$ cat config.mk
export PLATFORM = ihp-sg13g2
export DESIGN_NAME = tmr_mode_ctrl
export DESIGN_NICKNAME = d
export VERILOG_FILES = /design/src/rtl/tmr_mode_ctrl.sv
export SDC_FILE = /design/constraint.sdc
export NUM_CORES = 1
export LEC_CHECK = 0
export BUFFER_PORTS_ARGS = -buffer_cell sg13g2_buf_2
export CAP_MARGIN = 20
export CORE_AREA = 20 20 83 86
export CTS_CLUSTER_SIZE = 5
export DETAILED_ROUTE_END_ITERATION = 10
export DIE_AREA = 0 0 103 106
export HOLD_SLACK_MARGIN = 0.15
export MAX_ROUTING_LAYER = Metal4
export PLACE_DENSITY = 0.72
export SKIP_CTS_REPAIR_TIMING = 1
export SLEW_MARGIN = 20
export SYNTH_ARGS = -nofsm -noshare
export SYNTH_HDL_FRONTEND = slang
export SYNTH_SLANG_ARGS = --single-unit
export TNS_END_PERCENT = 30
$ cat constraint.sdc
create_clock -name clk -period 1 [get_ports clk]
set_input_delay 0 -clock clk [delete_from_list [all_inputs] [get_ports clk]]
set_output_delay 0 -clock clk [all_outputs]
set_load 0.005 [all_outputs]
$ cat src/rtl/tmr_mode_ctrl.sv
// Dynamic TMR mode controller: chooses simplex or full TMR from sensors, error rate
// and a force bit, with a warm-up phase before voting and a hold-off before returning.
module tmr_mode_ctrl #(
  parameter int unsigned N_SENS   = 4,
  parameter int unsigned SENS_THR = 3,
  parameter int unsigned ERR_W    = 4,
  parameter int unsigned ERR_THR  = 5,
  parameter int unsigned WARM_CYC = 4,
  parameter int unsigned HOLD_CYC = 16,
  parameter int unsigned CNT_W    = 8
) (
  input  logic              clk,
  input  logic              rst,
  input  logic [N_SENS-1:0] sens_n,
  input  logic [ERR_W-1:0]  err_rate,
  input  logic              force_tmr,
  output logic [2:0]        en,
  output logic              state,
  output logic              vote_valid,
  output logic [1:0]        mode,
  output logic [CNT_W-1:0]  tmr_entries
);

  localparam int unsigned MAX_CYC = (WARM_CYC > HOLD_CYC) ? WARM_CYC : HOLD_CYC;
  localparam int unsigned TW      = (MAX_CYC > 1) ? $clog2(MAX_CYC) : 1;

  typedef enum logic [1:0] {
    SIMPLEX  = 2'b00,
    WARMUP   = 2'b01,
    TMR      = 2'b10,
    COOLDOWN = 2'b11
  } mode_e;

  mode_e            cur_q, cur_d;
  logic [TW-1:0]    cnt_q, cnt_d;
  logic [CNT_W-1:0] entries_q, entries_d;
  logic [31:0]      sens_cnt;
  logic             trigger;

  always_comb begin
    sens_cnt = '0;
    for (int unsigned i = 0; i < N_SENS; i++) begin
      sens_cnt = sens_cnt + 32'(!sens_n[i]);
    end
  end

  assign trigger = (sens_cnt >= SENS_THR) || (32'(err_rate) > ERR_THR) || force_tmr;

  always_ff @(posedge clk) begin
    if (rst) begin
      cur_q     <= SIMPLEX;
      cnt_q     <= '0;
      entries_q <= '0;
    end else begin
      cur_q     <= cur_d;
      cnt_q     <= cnt_d;
      entries_q <= entries_d;
    end
  end

  always_comb begin
    cur_d     = cur_q;
    cnt_d     = cnt_q;
    entries_d = entries_q;
    unique case (cur_q)
      SIMPLEX: begin
        if (trigger) begin
          cur_d = WARMUP;
          cnt_d = TW'(WARM_CYC - 1);
          if (entries_q != '1) entries_d = entries_q + CNT_W'(1);
        end
      end
      // Warm-up runs to completion regardless of trigger.
      WARMUP: begin
        if (cnt_q == '0) cur_d = TMR;
        else             cnt_d = cnt_q - TW'(1);
      end
      TMR: begin
        if (!trigger) begin
          cur_d = COOLDOWN;
          cnt_d = TW'(HOLD_CYC - 1);
        end
      end
      COOLDOWN: begin
        if (trigger)            cur_d = TMR;
        else if (cnt_q == '0)   cur_d = SIMPLEX;
        else                    cnt_d = cnt_q - TW'(1);
      end
      default: cur_d = SIMPLEX;
    endcase
  end

  assign mode        = cur_q;
  assign state       = (cur_q != SIMPLEX);
  assign en          = (cur_q == SIMPLEX) ? 3'b001 : 3'b111;
  assign vote_valid  = (cur_q == TMR) || (cur_q == COOLDOWN);
  assign tmr_entries = entries_q;

endmodule

# Yosys cells after proc, flatten, opt, wreduce, memory -nomap -nowiden

Cells that the tools add are included.

Register bits after elaboration: 14
Input port bits: 11
Output and inout port bits: 15

Add/subtract/negate cells: 5
Magnitude comparators: 2
Equal/unequal tests: 9
Muxes and demuxes: 12
Reduce and logical (&&, ||, !) cells: 13

Operators with widths:

| operator                                                                        | number |
|---|---|
| 4-bit 2-to-1 mux                                                                | 4 |
| 4-bit case mux with 4 select lines                                              | 1 |
| 2-bit 2-to-1 mux                                                                | 5 |
| 8-bit by 1-bit adder with 8-bit output, second input constant                   | 1 |
| 2-bit != test, second input constant                                            | 4 |
| 8-bit != test, second input constant                                            | 1 |
| 2-bit case mux with 4 select lines                                              | 1 |
| 3-bit AND reduction                                                             | 2 |
| 3-bit by 1-bit adder with 4-bit output                                          | 1 |
| 2-bit equality test, second input constant                                      | 2 |
| 4-bit by 2-bit >= comparator with 1-bit output, second input constant           | 1 |
| 4-bit by 3-bit greater-than comparator with 1-bit output, second input constant | 1 |
| 1-bit logical NOT                                                               | 4 |
| 4-bit logical NOT                                                               | 1 |
| 4-bit AND reduction                                                             | 1 |
| 4-bit by 1-bit subtractor with 4-bit output, second input constant              | 1 |
| 2-bit by 1-bit adder with 3-bit output                                          | 1 |
| 1-bit logical OR                                                                | 3 |
| 3-bit 2-to-1 mux                                                                | 1 |
| 3-bit != test, second input constant                                            | 1 |
| 1-bit by 1-bit adder with 2-bit output                                          | 1 |
| 2-bit by 1-bit equality test with 1-bit output, second input constant           | 1 |
| 2-bit logical NOT                                                               | 1 |
| 2-bit nonzero test                                                              | 1 |

# Longest topological paths before layout

Gate-level depths: netlist of the first run.

Word-level depth: 9
Mapped depth: 6

# Worst setup path before layout of the first run

OpenSTA, ideal clock, no wires.

Kind: register to register
Start: reg cur_q[1] (netlist: mode[1])
End: reg entries_q[3] (netlist: tmr_entries[3])
Arrival time: 1028 ps
Slack: -150 ps
Stages on the path, launching flop included: 6
Period minus slack after synthesis: 1150 ps
Path through: dfrbpq_1 > inv_1 > nand2_1 > a221oi_1 > and3_1 > mux2_1

Longest elaborated chain between the ends: 2

RTL lines:

| what                          | line | source |
|---|---|---|
| start, declared               | 34   | `mode_e cur_q, cur_d;` |
| start signal, assigned        | 55   | `cur_q <= cur_d;` |
| 2-bit logical NOT             | 65   | `unique case (cur_q)` |
| 3-bit AND reduction (no line) | n/a  |  |
| end signal, assigned          | 57   | `entries_q <= entries_d;` |
| end, declared                 | 36   | `logic [CNT_W-1:0] entries_q, entries_d;` |

Every way passes these cells.
A chain may end at the register's enable or synchronous reset.

# Final worst setup path of the first run

Start: in rst
End: reg entries_q[2] (netlist: tmr_entries[2])

RTL lines:

| what            | line | source |
|---|---|---|
| start, declared | 13   | `input logic rst,` |

No word-level cell between the ends.

==> metrics.txt, run 1 <==
status finished with violations; violated checks setup timing; CP bufs+invs 4; internal power 1.156 mW; core area 3774 um^2; vias per cell 5.389; count of state elements after synthesis 14; n_diodes 0; clock sink count 14; largest net degree at the start of global routing 9; Worst EP required 1.07 ns; Row Count 16; RSZ-0062 raised after global routing true; Clk Latency, worst-skew pair 0.18 ns; CTS H-tree depth 1; flop-to-flop setup slack -0.01 ns; cts bufs inserted 3; # IOs 26; WHS Path Cells 5; synth warn 1; Synth Cell Area 1602 um^2; Slowest-stage cell, CP dlygate4sd3_1; r2r startpoint tmr_entries[2]$_SDFFE_PP0P_; Cells after Synth 109; hold_ws 0.1473 ns; top cell family by delay on the critical path buffers and inverters; count leader, synth a21oi_1; Metal2 WL 2070 um; dpl hpwl 2797 um; NetSw 0.4041 mW; crit share post-route 1.027; Final setup violation count 2; DR WL Metal4 98 um; Primary FF master, synth dfrbpq_1; PwrDens 735.1 nW/um^2; Synth area leader dfrbpq_1; vias in the first global route 914; All-Layer GR Usage 0.06308; # Taps 0; multi-input logic area 827.4 um^2; Setup CP Type in2reg; critical-path maximum fanout 8; CP endpoint kind register; Die H 106 um; share of cells above drive strength 1 0.2156; CTS tree built; routed wire length 3406 um; P_leak 110.8 nW; Starting DRT DRC Count 47; DR pass1 iterations 4; sequential share of the synthesized area 0.4281; Final ANT Viol Nets 0; syn_area_per_cell 14.70 um^2; Layout area overhead 32.50%; Clk pin slew, worst setup/hold paths 0.09 ns; first-pass GRT wire length 5472 um; Synth cell types 27; remaining routing DRC violations 0; GP Congestion 0.6047; top sig layer Metal4; Sum Neg Setup Slack -0.03717 ns; Detail Route Metal3 WL 1237 um; Root Buffer buf_2; Slew HR 0.9214; FMAX 974.2 MHz; FILL cells 220; clock buffer depth 2; Gate power share 0.316; # Max-Cap Violations 0; PortBufs 23; Reg area 689.5 um^2; initial antenna violation count 0; switching part of the total 0.2589; drt wl/cell 20.40 um; DR vias 900; final setup margin -0.02653 ns; Die Width 103 um; Most Frequent Cell on Critical Path dlygate4sd3_1; die area 10920 um^2; Cell Chain, Critical Path buf_2 > dlygate4sd3_1 > buf_1 > dlygate4sd3_1 > a21oi_2; most frequent cells after synthesis 15 x a21oi_1, 14 x dfrbpq_1, 11 x nor2_1; CP arrival 1.09 ns; R2R Path End tmr_entries[1]$_SDFFE_PP0P_; HP Class in2reg; VDD IR max 0.008292 V; skew final 0.01067 ns; Worst Hold Path EP cnt_q[1]$_SDFFE_PP0P_; Initial Util 0.4245; clock power share 0.117; Worst Reg-to-Reg Cells 6; main area contributors after synthesis dfrbpq_1 43%, a21oi_1 8.5%, nor2_1 5.0%, nor3_1 4.0%, mux2_1 3.4%; worst hold start rst; max-fanout violation count 0; register share of total power 0.567; GRT overflow 0; measured slew at the worst slew-check pin 0.1970 ns; crit-path max cell delay 0.44 ns; Final Hold Viols 0; fin crit period 1.027 ns; Final Max Slew Viols 0; fin nets 179; CP startpoint kind input pin; share of the synthesized area in the top cell type 0.4281
## power groups by stage
| stage | clock [mW] | combinational [mW] | sequential (mW) |
|---|---|---|---|
| floorplan | 0 | 0.257 | 0.930 |
| global placement | 0 | 0.459 | 0.902 |
| detailed placement | 0 | 0.475 | 0.905 |
| CTS | 0.192 | 0.478 | 0.885 |
| global route | 0.206 | 0.556 | 0.889 |
| finish | 0.183 | 0.492 | 0.886 |
## cell type report
| type | count | share of cell area |
|---|---|---|
| Timing Repair Buffer | 48 | 0.2043 |
| Sequential cell | 14 | 0.3248 |
| Multi-Input combinational cell | 81 | 0.3897 |
| Tie cell | 15 | 0.05128 |
| Clock buffer | 4 | 0.01624 |
| Inverter | 5 | 0.01368 |
## registers in the layout, summed over array words and instances, names as in the netlist
signal	count
tmr_entries	8
mode	2
cnt_q	4
## per-layer routing
metal,GRT usage,vias up
Metal5,-,-
Metal4,0,0
Metal3,0.05892,26
Metal2,0.1320,384
Metal1,-,490
## cell families after synthesis
family,after synthesis,synth area share
simple gates,51,0.2978
mux,3,0.03398
other cells,1,0.004530
xor+xnor,2,0.01812
buf+inv,13,0.05889
flops,14,0.4281
compound gates,25,0.1586
## worst max path at each step
stage                                            from                     endpoint  slack, ns  depth (start not counted)
after floorplan           tmr_entries[1]$_SDFFE_PP0P_  tmr_entries[3]$_SDFFE_PP0P_      -0.09                          5
after global placement    tmr_entries[1]$_SDFFE_PP0P_  tmr_entries[1]$_SDFFE_PP0P_       0.02                          6
after detailed placement  tmr_entries[1]$_SDFFE_PP0P_  tmr_entries[1]$_SDFFE_PP0P_   0.000007                          6
after CTS                 tmr_entries[2]$_SDFFE_PP0P_  tmr_entries[1]$_SDFFE_PP0P_      -0.03                          6
after global routing                              rst  tmr_entries[2]$_SDFFE_PP0P_      -0.07                          5
final                                             rst  tmr_entries[2]$_SDFFE_PP0P_      -0.03                          5
## worst min-delay path: stages
cell and delay, ns:
buf_2 0.05, buf_1 0.11, a21oi_1 0.06, o21ai_1 0.05, a221oi_1 0.04
## per-stage QoR
step / setup slack, ns / cell area (um^2) / util / power (mW) / cells
after floorplan: -0.08964 / 1711 / - / 1.187 / 123
after global placement: 0.01772 / 2012 / 0.5332 / 1.362 / 159
after detailed placement: 0.000006939 / 2012 / 0.5332 / 1.380 / 159
after CTS: -0.02688 / 2047 / 0.5423 / 1.555 / 163
after global routing: -0.06830 / 2123 / 0.5625 / 1.651 / 167
final: -0.02653 / 2123 / 0.5625 / 1.561 / 167
## cells in the final DEF, fill, tap and decap left out, drive strengths merged, types with 4 or more instances in the layout
| cell | netlist | routed |
|---|---|---|
| inv | 5 | 5 |
| buf | 8 | 48 |
| and2 | 5 | 5 |
| or2 | 4 | 4 |
| dfrbpq | 14 | 14 |
| tiehi | 1 | 15 |
| dlygate4sd3 | 0 | 4 |
| nor2 | 11 | 11 |
| nand2 | 6 | 6 |
| nor3 | 7 | 7 |
| a21oi | 15 | 15 |
| o21ai | 4 | 4 |
No activity file was read; power rests on OpenSTA's default activity.
==> run 2, diff against run 1 <==
==> constraint.sdc (replaced) <==
create_clock -name clk -period 0.9 [get_ports clk]
set_input_delay 0.18 -clock clk [delete_from_list [all_inputs] [get_ports clk]]
set_output_delay 0.18 -clock clk [all_outputs]
set_load 0.005 [all_outputs]
==> run 2 against run 1 <==
The flow still finishes with violations (setup timing). Final cell count increased by 4.2%. Combinational power increased by 38%. First-iteration DRC count increased by 13%. Design area increased by 9.5%. Critical path depth increased by 2. Setup slack got worse by 0.13 ns. Power increased by 20%. Utilization increased by 5.3 points. Clock power increased by 9%. Clock skew about the same. Count of clock-buffer cells in the layout decreased by 1.
==> metrics.txt, run 2 (synthesis results as in run 1) <==
CP startpoint kind register; Final setup violation count 12 (+10); Starting DRT DRC Count 53 (+13%); # Max-Cap Violations 0 (unchanged); cts bufs inserted 3 (unchanged); r2r startpoint tmr_entries[0]$_SDFFE_PP0P_; Slew HR 0.9340 (+0.01258); PwrDens 802.9 nW/um^2 (+9.2%); dpl hpwl 2811 um (+0.50%); remaining routing DRC violations 0 (unchanged); skew final 0.01094 ns (+0.0002713 ns); dpl cell area 2041 um^2 (+1.4%); R2R Path End tmr_entries[2]$_SDFFE_PP0P_; Clk pin slew, worst setup/hold paths 0.09 ns (about the same); status finished with violations; die area 10920 um^2 (unchanged); CTS tree built; # IOs 26 (unchanged); share of cells above drive strength 1 0.3391 (+0.1235); Worst Reg-to-Reg Cells 7 (+1); HP Class in2reg; VDD IR max 0.006382 V (-23%); Final Max Slew Viols 0 (unchanged); first-pass GRT wire length 5450 um (-0.40%); WHS Path Cells 2 (-3); GRT overflow 0 (unchanged); CTS H-tree depth 1 (unchanged); Slowest-stage cell, CP dfrbpq_1; final setup margin -0.1594 ns (-0.1328 ns); most common cell after layout, fill and taps aside buf_2; Final Hold Viols 0 (unchanged); clock sink count 14 (unchanged); GP Congestion 0.5938 (-1.8%); Util after Layout 0.6159 (+0.05336); Pwr Total 1.866 mW (+20%); clock buffer depth 2 (unchanged); P_leak 102.2 nW (-7.7%); FMAX 944.0 MHz; Layout area overhead 45.07%; fin crit period 1.059 ns; DR vias 997 (+11%); pre-CTS setup slack -0.2767 ns (-0.2767 ns); worst hold start rst; DR pass1 iterations 4 (unchanged); vias per cell 5.730 (+6.3%); most frequent cells in the layout 32 x buf_2, 22 x buf_1, 15 x tiehi; beginning of the critical path tmr_entries[0]$_SDFFE_PP0P_; Final ANT Viol Nets 0 (unchanged); PortBufs 23 (unchanged); CP arrival 1.12 ns (+0.03 ns); violated checks setup timing; Die H 106 um (unchanged); Clk Latency, worst-skew pair 0.18 ns (about the same); max reg flops 8 (unchanged); Worst EP required 0.96 ns (-0.11 ns); Root Buffer buf_2; fin area 2324 um^2 (+9.5%); drt wl/cell 21.90 um (+7.4%); Worst Hold Path EP cnt_q[3]$_SDFFE_PP0P_; Setup CP Type reg2reg; crit share post-route 1.177; measured slew at the worst slew-check pin 0.1655 ns (-0.03153 ns); max-fanout violation count 0 (unchanged); FILL cells 218 (-0.91%); # Taps 0 (unchanged); fin nets 187 (+4.5%); flop-to-flop setup slack -0.16 ns (-0.15 ns); Cell Chain, Critical Path and4_1 > and3_1 > a221oi_1 > buf_2 > buf_8 > a21o_1 > a21oi_2; initial antenna violation count 0 (unchanged); All-Layer GR Usage 0.06389 (+0.0008121); n_diodes 0 (unchanged); CP endpoint kind register; routed wire length 3811 um (+12%); Row Count 16 (unchanged); core area 3774 um^2 (unchanged); Sum Neg Setup Slack -0.7272 ns (-0.6900 ns); Initial Util 0.4245 (unchanged); vias in the first global route 865 (-5.4%); Cell Count, Final, Fillers Out 174 (+4.2%); Die Width 103 um (unchanged); RSZ-0062 raised after global routing true; crit-path max cell delay 0.20 ns (-0.24 ns); hold_ws 0.1647 ns (+0.01747 ns); placed insts 164 (+3.1%); largest net degree at the start of global routing 9 (unchanged); critical-path maximum fanout 3 (-5)
-- run 2: cell count changes in the layout (fill, tap and decap cells not counted), sizes merged --
cell	change
buf	+11
dlygate4sd3	-4
-- run 2: where the power goes --
group	switching (mW)	internal, mW
Combinational	0.341	0.337
Sequential	0.0330	0.955
Clock	0.132	0.0676
Total	0.506	1.36
-- run 2: layer usage --
metal / wire length [um] / global-route usage / vias to the layer above
Metal1: - / - / 507
Metal2: 2162 / 0.1315 / 443
Metal3: 1401 / 0.05991 / 47
Metal4: 247 / 0.001839 / 0
Metal5: 0 / - / -
-- run 2: how the worst max path moves through the flow --
stage,endpoint,slack (ns),cells past startpoint
2_1_floorplan,tmr_entries[3]$_SDFFE_PP0P_,-0.26,6
3_3_place_gp,tmr_entries[3]$_SDFFE_PP0P_,-0.25,6
3_5_place_dp,cnt_q[0]$_SDFFE_PP0P_,-0.28,7
4_1_cts,tmr_entries[2]$_SDFFE_PP0P_,-0.21,6
5_1_grt,tmr_entries[2]$_SDFFE_PP0P_,-0.22,7
6_report,tmr_entries[2]$_SDFFE_PP0P_,-0.16,7
-- run 2: final cells by class --
| cell class | instances | area (um^2) | share of cell area |
|---|---|---|---|
| clock buffers | 3 | 27.22 | 0.01171 |
| inverters | 5 | 30.84 | 0.01327 |
| tie cells | 15 | 108.9 | 0.04684 |
| repair buffers | 56 | 562.5 | 0.2420 |
| multi-input cells | 81 | 901.8 | 0.3880 |
| flip-flops and latches | 14 | 693.1 | 0.2982 |
-- run 2: worst max-delay path, delay by kind of cell, from the launching register on --
family | cells | cell delay (ns)
AOI/OAI and AO/OA | 3 | 0.24
buffers and inverters | 2 | 0.19
DFF | 1 | 0.20
and+or+nand+nor | 2 | 0.31
==> run 3, diff against run 2 <==
Settings changed: CTS_BUF_LIST set to sg13g2_buf_4 sg13g2_buf_8.
==> run 3 against run 2 <==
The flow still finishes with violations (setup timing). Setup slack worse by 0.012 ns. Design area up 2.0%. Power increased by 2.8%. Final cell count unchanged. Maximum frequency decreased by 1.1%. Utilization rose by 1.2 points. Highest routed layer unchanged.
==> metrics.txt, run 3 (synthesis results as in run 1) <==
status finished with violations; violated checks setup timing; DR vias 1017 (+2.0%); # Taps 0 (unchanged); All-Layer GR Usage 0.06632 (+0.002436); fin nets 187 (unchanged); Final setup violation count 14 (+2); Root Buffer buf_4; GP Congestion 0.5938 (unchanged); # IOs 26 (unchanged); HP Class in2reg; CP startpoint kind register; flop-to-flop setup slack -0.17 ns (about the same); core area 3774 um^2 (unchanged); Final Hold Viols 0 (unchanged); RSZ-0062 raised after global routing true; vias per cell 5.845 (+2.0%); Final ANT Viol Nets 0 (unchanged); remaining routing DRC violations 0 (unchanged); Clk pin slew, worst setup/hold paths 0.05 ns (-0.04 ns); R2R Path End tmr_entries[2]$_SDFFE_PP0P_; Final Max Slew Viols 0 (unchanged); # Max-Cap Violations 0 (unchanged); Cell Count, Final, Fillers Out 174 (unchanged); hold_ws 0.1800 ns (+0.01527 ns); Sum Neg Setup Slack -1.215 ns (-0.4883 ns); Pwr Total 1.918 mW (+2.8%); Initial Util 0.4245 (unchanged); Die Width 103 um (unchanged); share of cells above drive strength 1 0.3218 (-0.01724); CTS H-tree depth 1 (unchanged); dpl hpwl 2811 um (unchanged); max reg flops 8 (unchanged); GRT overflow 0 (unchanged); routed wire length 3883 um (+1.9%); vias in the first global route 873 (+0.92%); crit path to tmr_entries[2]$_SDFFE_PP0P_; VDD IR max 0.005403 V (-15%); Layout area overhead 48.02%; WHS Path Cells 2 (unchanged); crit share post-route 1.191 (+0.01365); drt wl/cell 22.32 um (+1.9%); FMAX 933.1 MHz (-1.1%); Util after Layout 0.6284 (+0.01250); initial antenna violation count 0 (unchanged); PwrDens 808.8 nW/um^2 (+0.74%); die area 10920 um^2 (unchanged); beginning of the critical path tmr_entries[0]$_SDFFE_PP0P_; max-fanout violation count 0 (unchanged); skew final 0.003839 ns (-0.007100 ns); placed insts 164 (unchanged); largest net degree at the start of global routing 9 (unchanged); n_diodes 0 (unchanged); r2r startpoint tmr_entries[0]$_SDFFE_PP0P_; P_leak 101.4 nW (-0.75%); multi-input logic area 894.5 um^2 (-0.81%); cts bufs inserted 3 (unchanged); Clk Latency, worst-skew pair 0.18 ns (about the same); most frequent cells in the layout 27 x buf_2, 22 x buf_1, 15 x tiehi; critical-path maximum fanout 3 (unchanged); Setup CP Type reg2reg; Row Count 16 (unchanged); Die H 106 um (unchanged); CTS tree built; fin crit period 1.072 ns (+0.01229 ns); DR pass1 iterations 4 (unchanged); most common cell after layout, fill and taps aside buf_2; FILL cells 209 (-4.1%); clock sink count 14 (unchanged); Worst Reg-to-Reg Cells 7 (unchanged); CP arrival 1.12 ns (about the same); CP endpoint kind register; final setup margin -0.1717 ns (-0.01229 ns); first-pass GRT wire length 5601 um (+2.8%); measured slew at the worst slew-check pin 0.1827 ns (+0.01720 ns); Starting DRT DRC Count 69 (+30%); clock buffer depth 2 (unchanged); Reg area 691.3 um^2 (-0.26%); Slew HR 0.9272 (-0.006859); Worst EP required 0.95 ns (about the same); PortBufs 23 (unchanged)
==> run 3: cell count changes in the layout (fill, tap and decap cells not counted), moves of 2 or more <==
| cell | before | now |
|---|---|---|
| a21oi_1 | 9 | 11 |
| a21oi_2 | 6 | 4 |
| buf_2 | 32 | 27 |
| buf_4 | 0 | 4 |
| nor2_1 | 10 | 8 |
| nor2_2 | 1 | 3 |
==> run 3: cell type report <==
cell class,count,area share
Sequential cell,14,0.2915
Clock buffer,3,0.01836
Inverter,5,0.01224
Tie cell,15,0.04591
Multi-Input combinational cell,81,0.3772
Timing Repair Buffer,56,0.2548
==> run 3: power by group <==
part / total [mW] / switching, mW / internal, mW
Clock: 0.257 / 0.134 / 0.123
Combinational: 0.668 / 0.343 / 0.325
Sequential: 0.993 / 0.0322 / 0.961
Total: 1.92 / 0.509 / 1.41
==> run 3: metrics by stage <==
stage               setup WS (ns)  cell area [um^2]
finish                    -0.1717              2371
global route              -0.2111              2371
CTS                       -0.1964              2085
detailed placement        -0.2767              2041
global placement          -0.2476              2041
floorplan                 -0.2578              1704
==> run 3: how the worst min path moves through the flow <==
stage / slack, ns / from / endpoint
6_report: 0.18 / rst / cnt_q[3]$_SDFFE_PP0P_
5_1_grt: 0.17 / rst / cnt_q[3]$_SDFFE_PP0P_
4_1_cts: 0.17 / rst / cnt_q[3]$_SDFFE_PP0P_
3_5_place_dp: 0.30 / cnt_q[2]$_SDFFE_PP0P_ / cnt_q[2]$_SDFFE_PP0P_
3_3_place_gp: 0.31 / cnt_q[2]$_SDFFE_PP0P_ / cnt_q[2]$_SDFFE_PP0P_
2_1_floorplan: 0.28 / cnt_q[2]$_SDFFE_PP0P_ / cnt_q[2]$_SDFFE_PP0P_
==> run 3: worst max-delay path: stages, from the launching register on <==
cell and delay [ns]:
dfrbpq_1 0.19, and4_1 0.17, and3_1 0.14, a221oi_1 0.08, buf_2 0.12, buf_8 0.08, a21o_1 0.11, a21oi_2 0.05
==> run 3: per-layer routing <==
metal,share of wire,vias up,GRT usage,routed length [um]
Metal5,0,-,-,0
Metal4,0.056,0,0.002759,216
Metal3,0.38,43,0.06057,1457
Metal2,0.57,468,0.1379,2209
Metal1,-,506,-,-
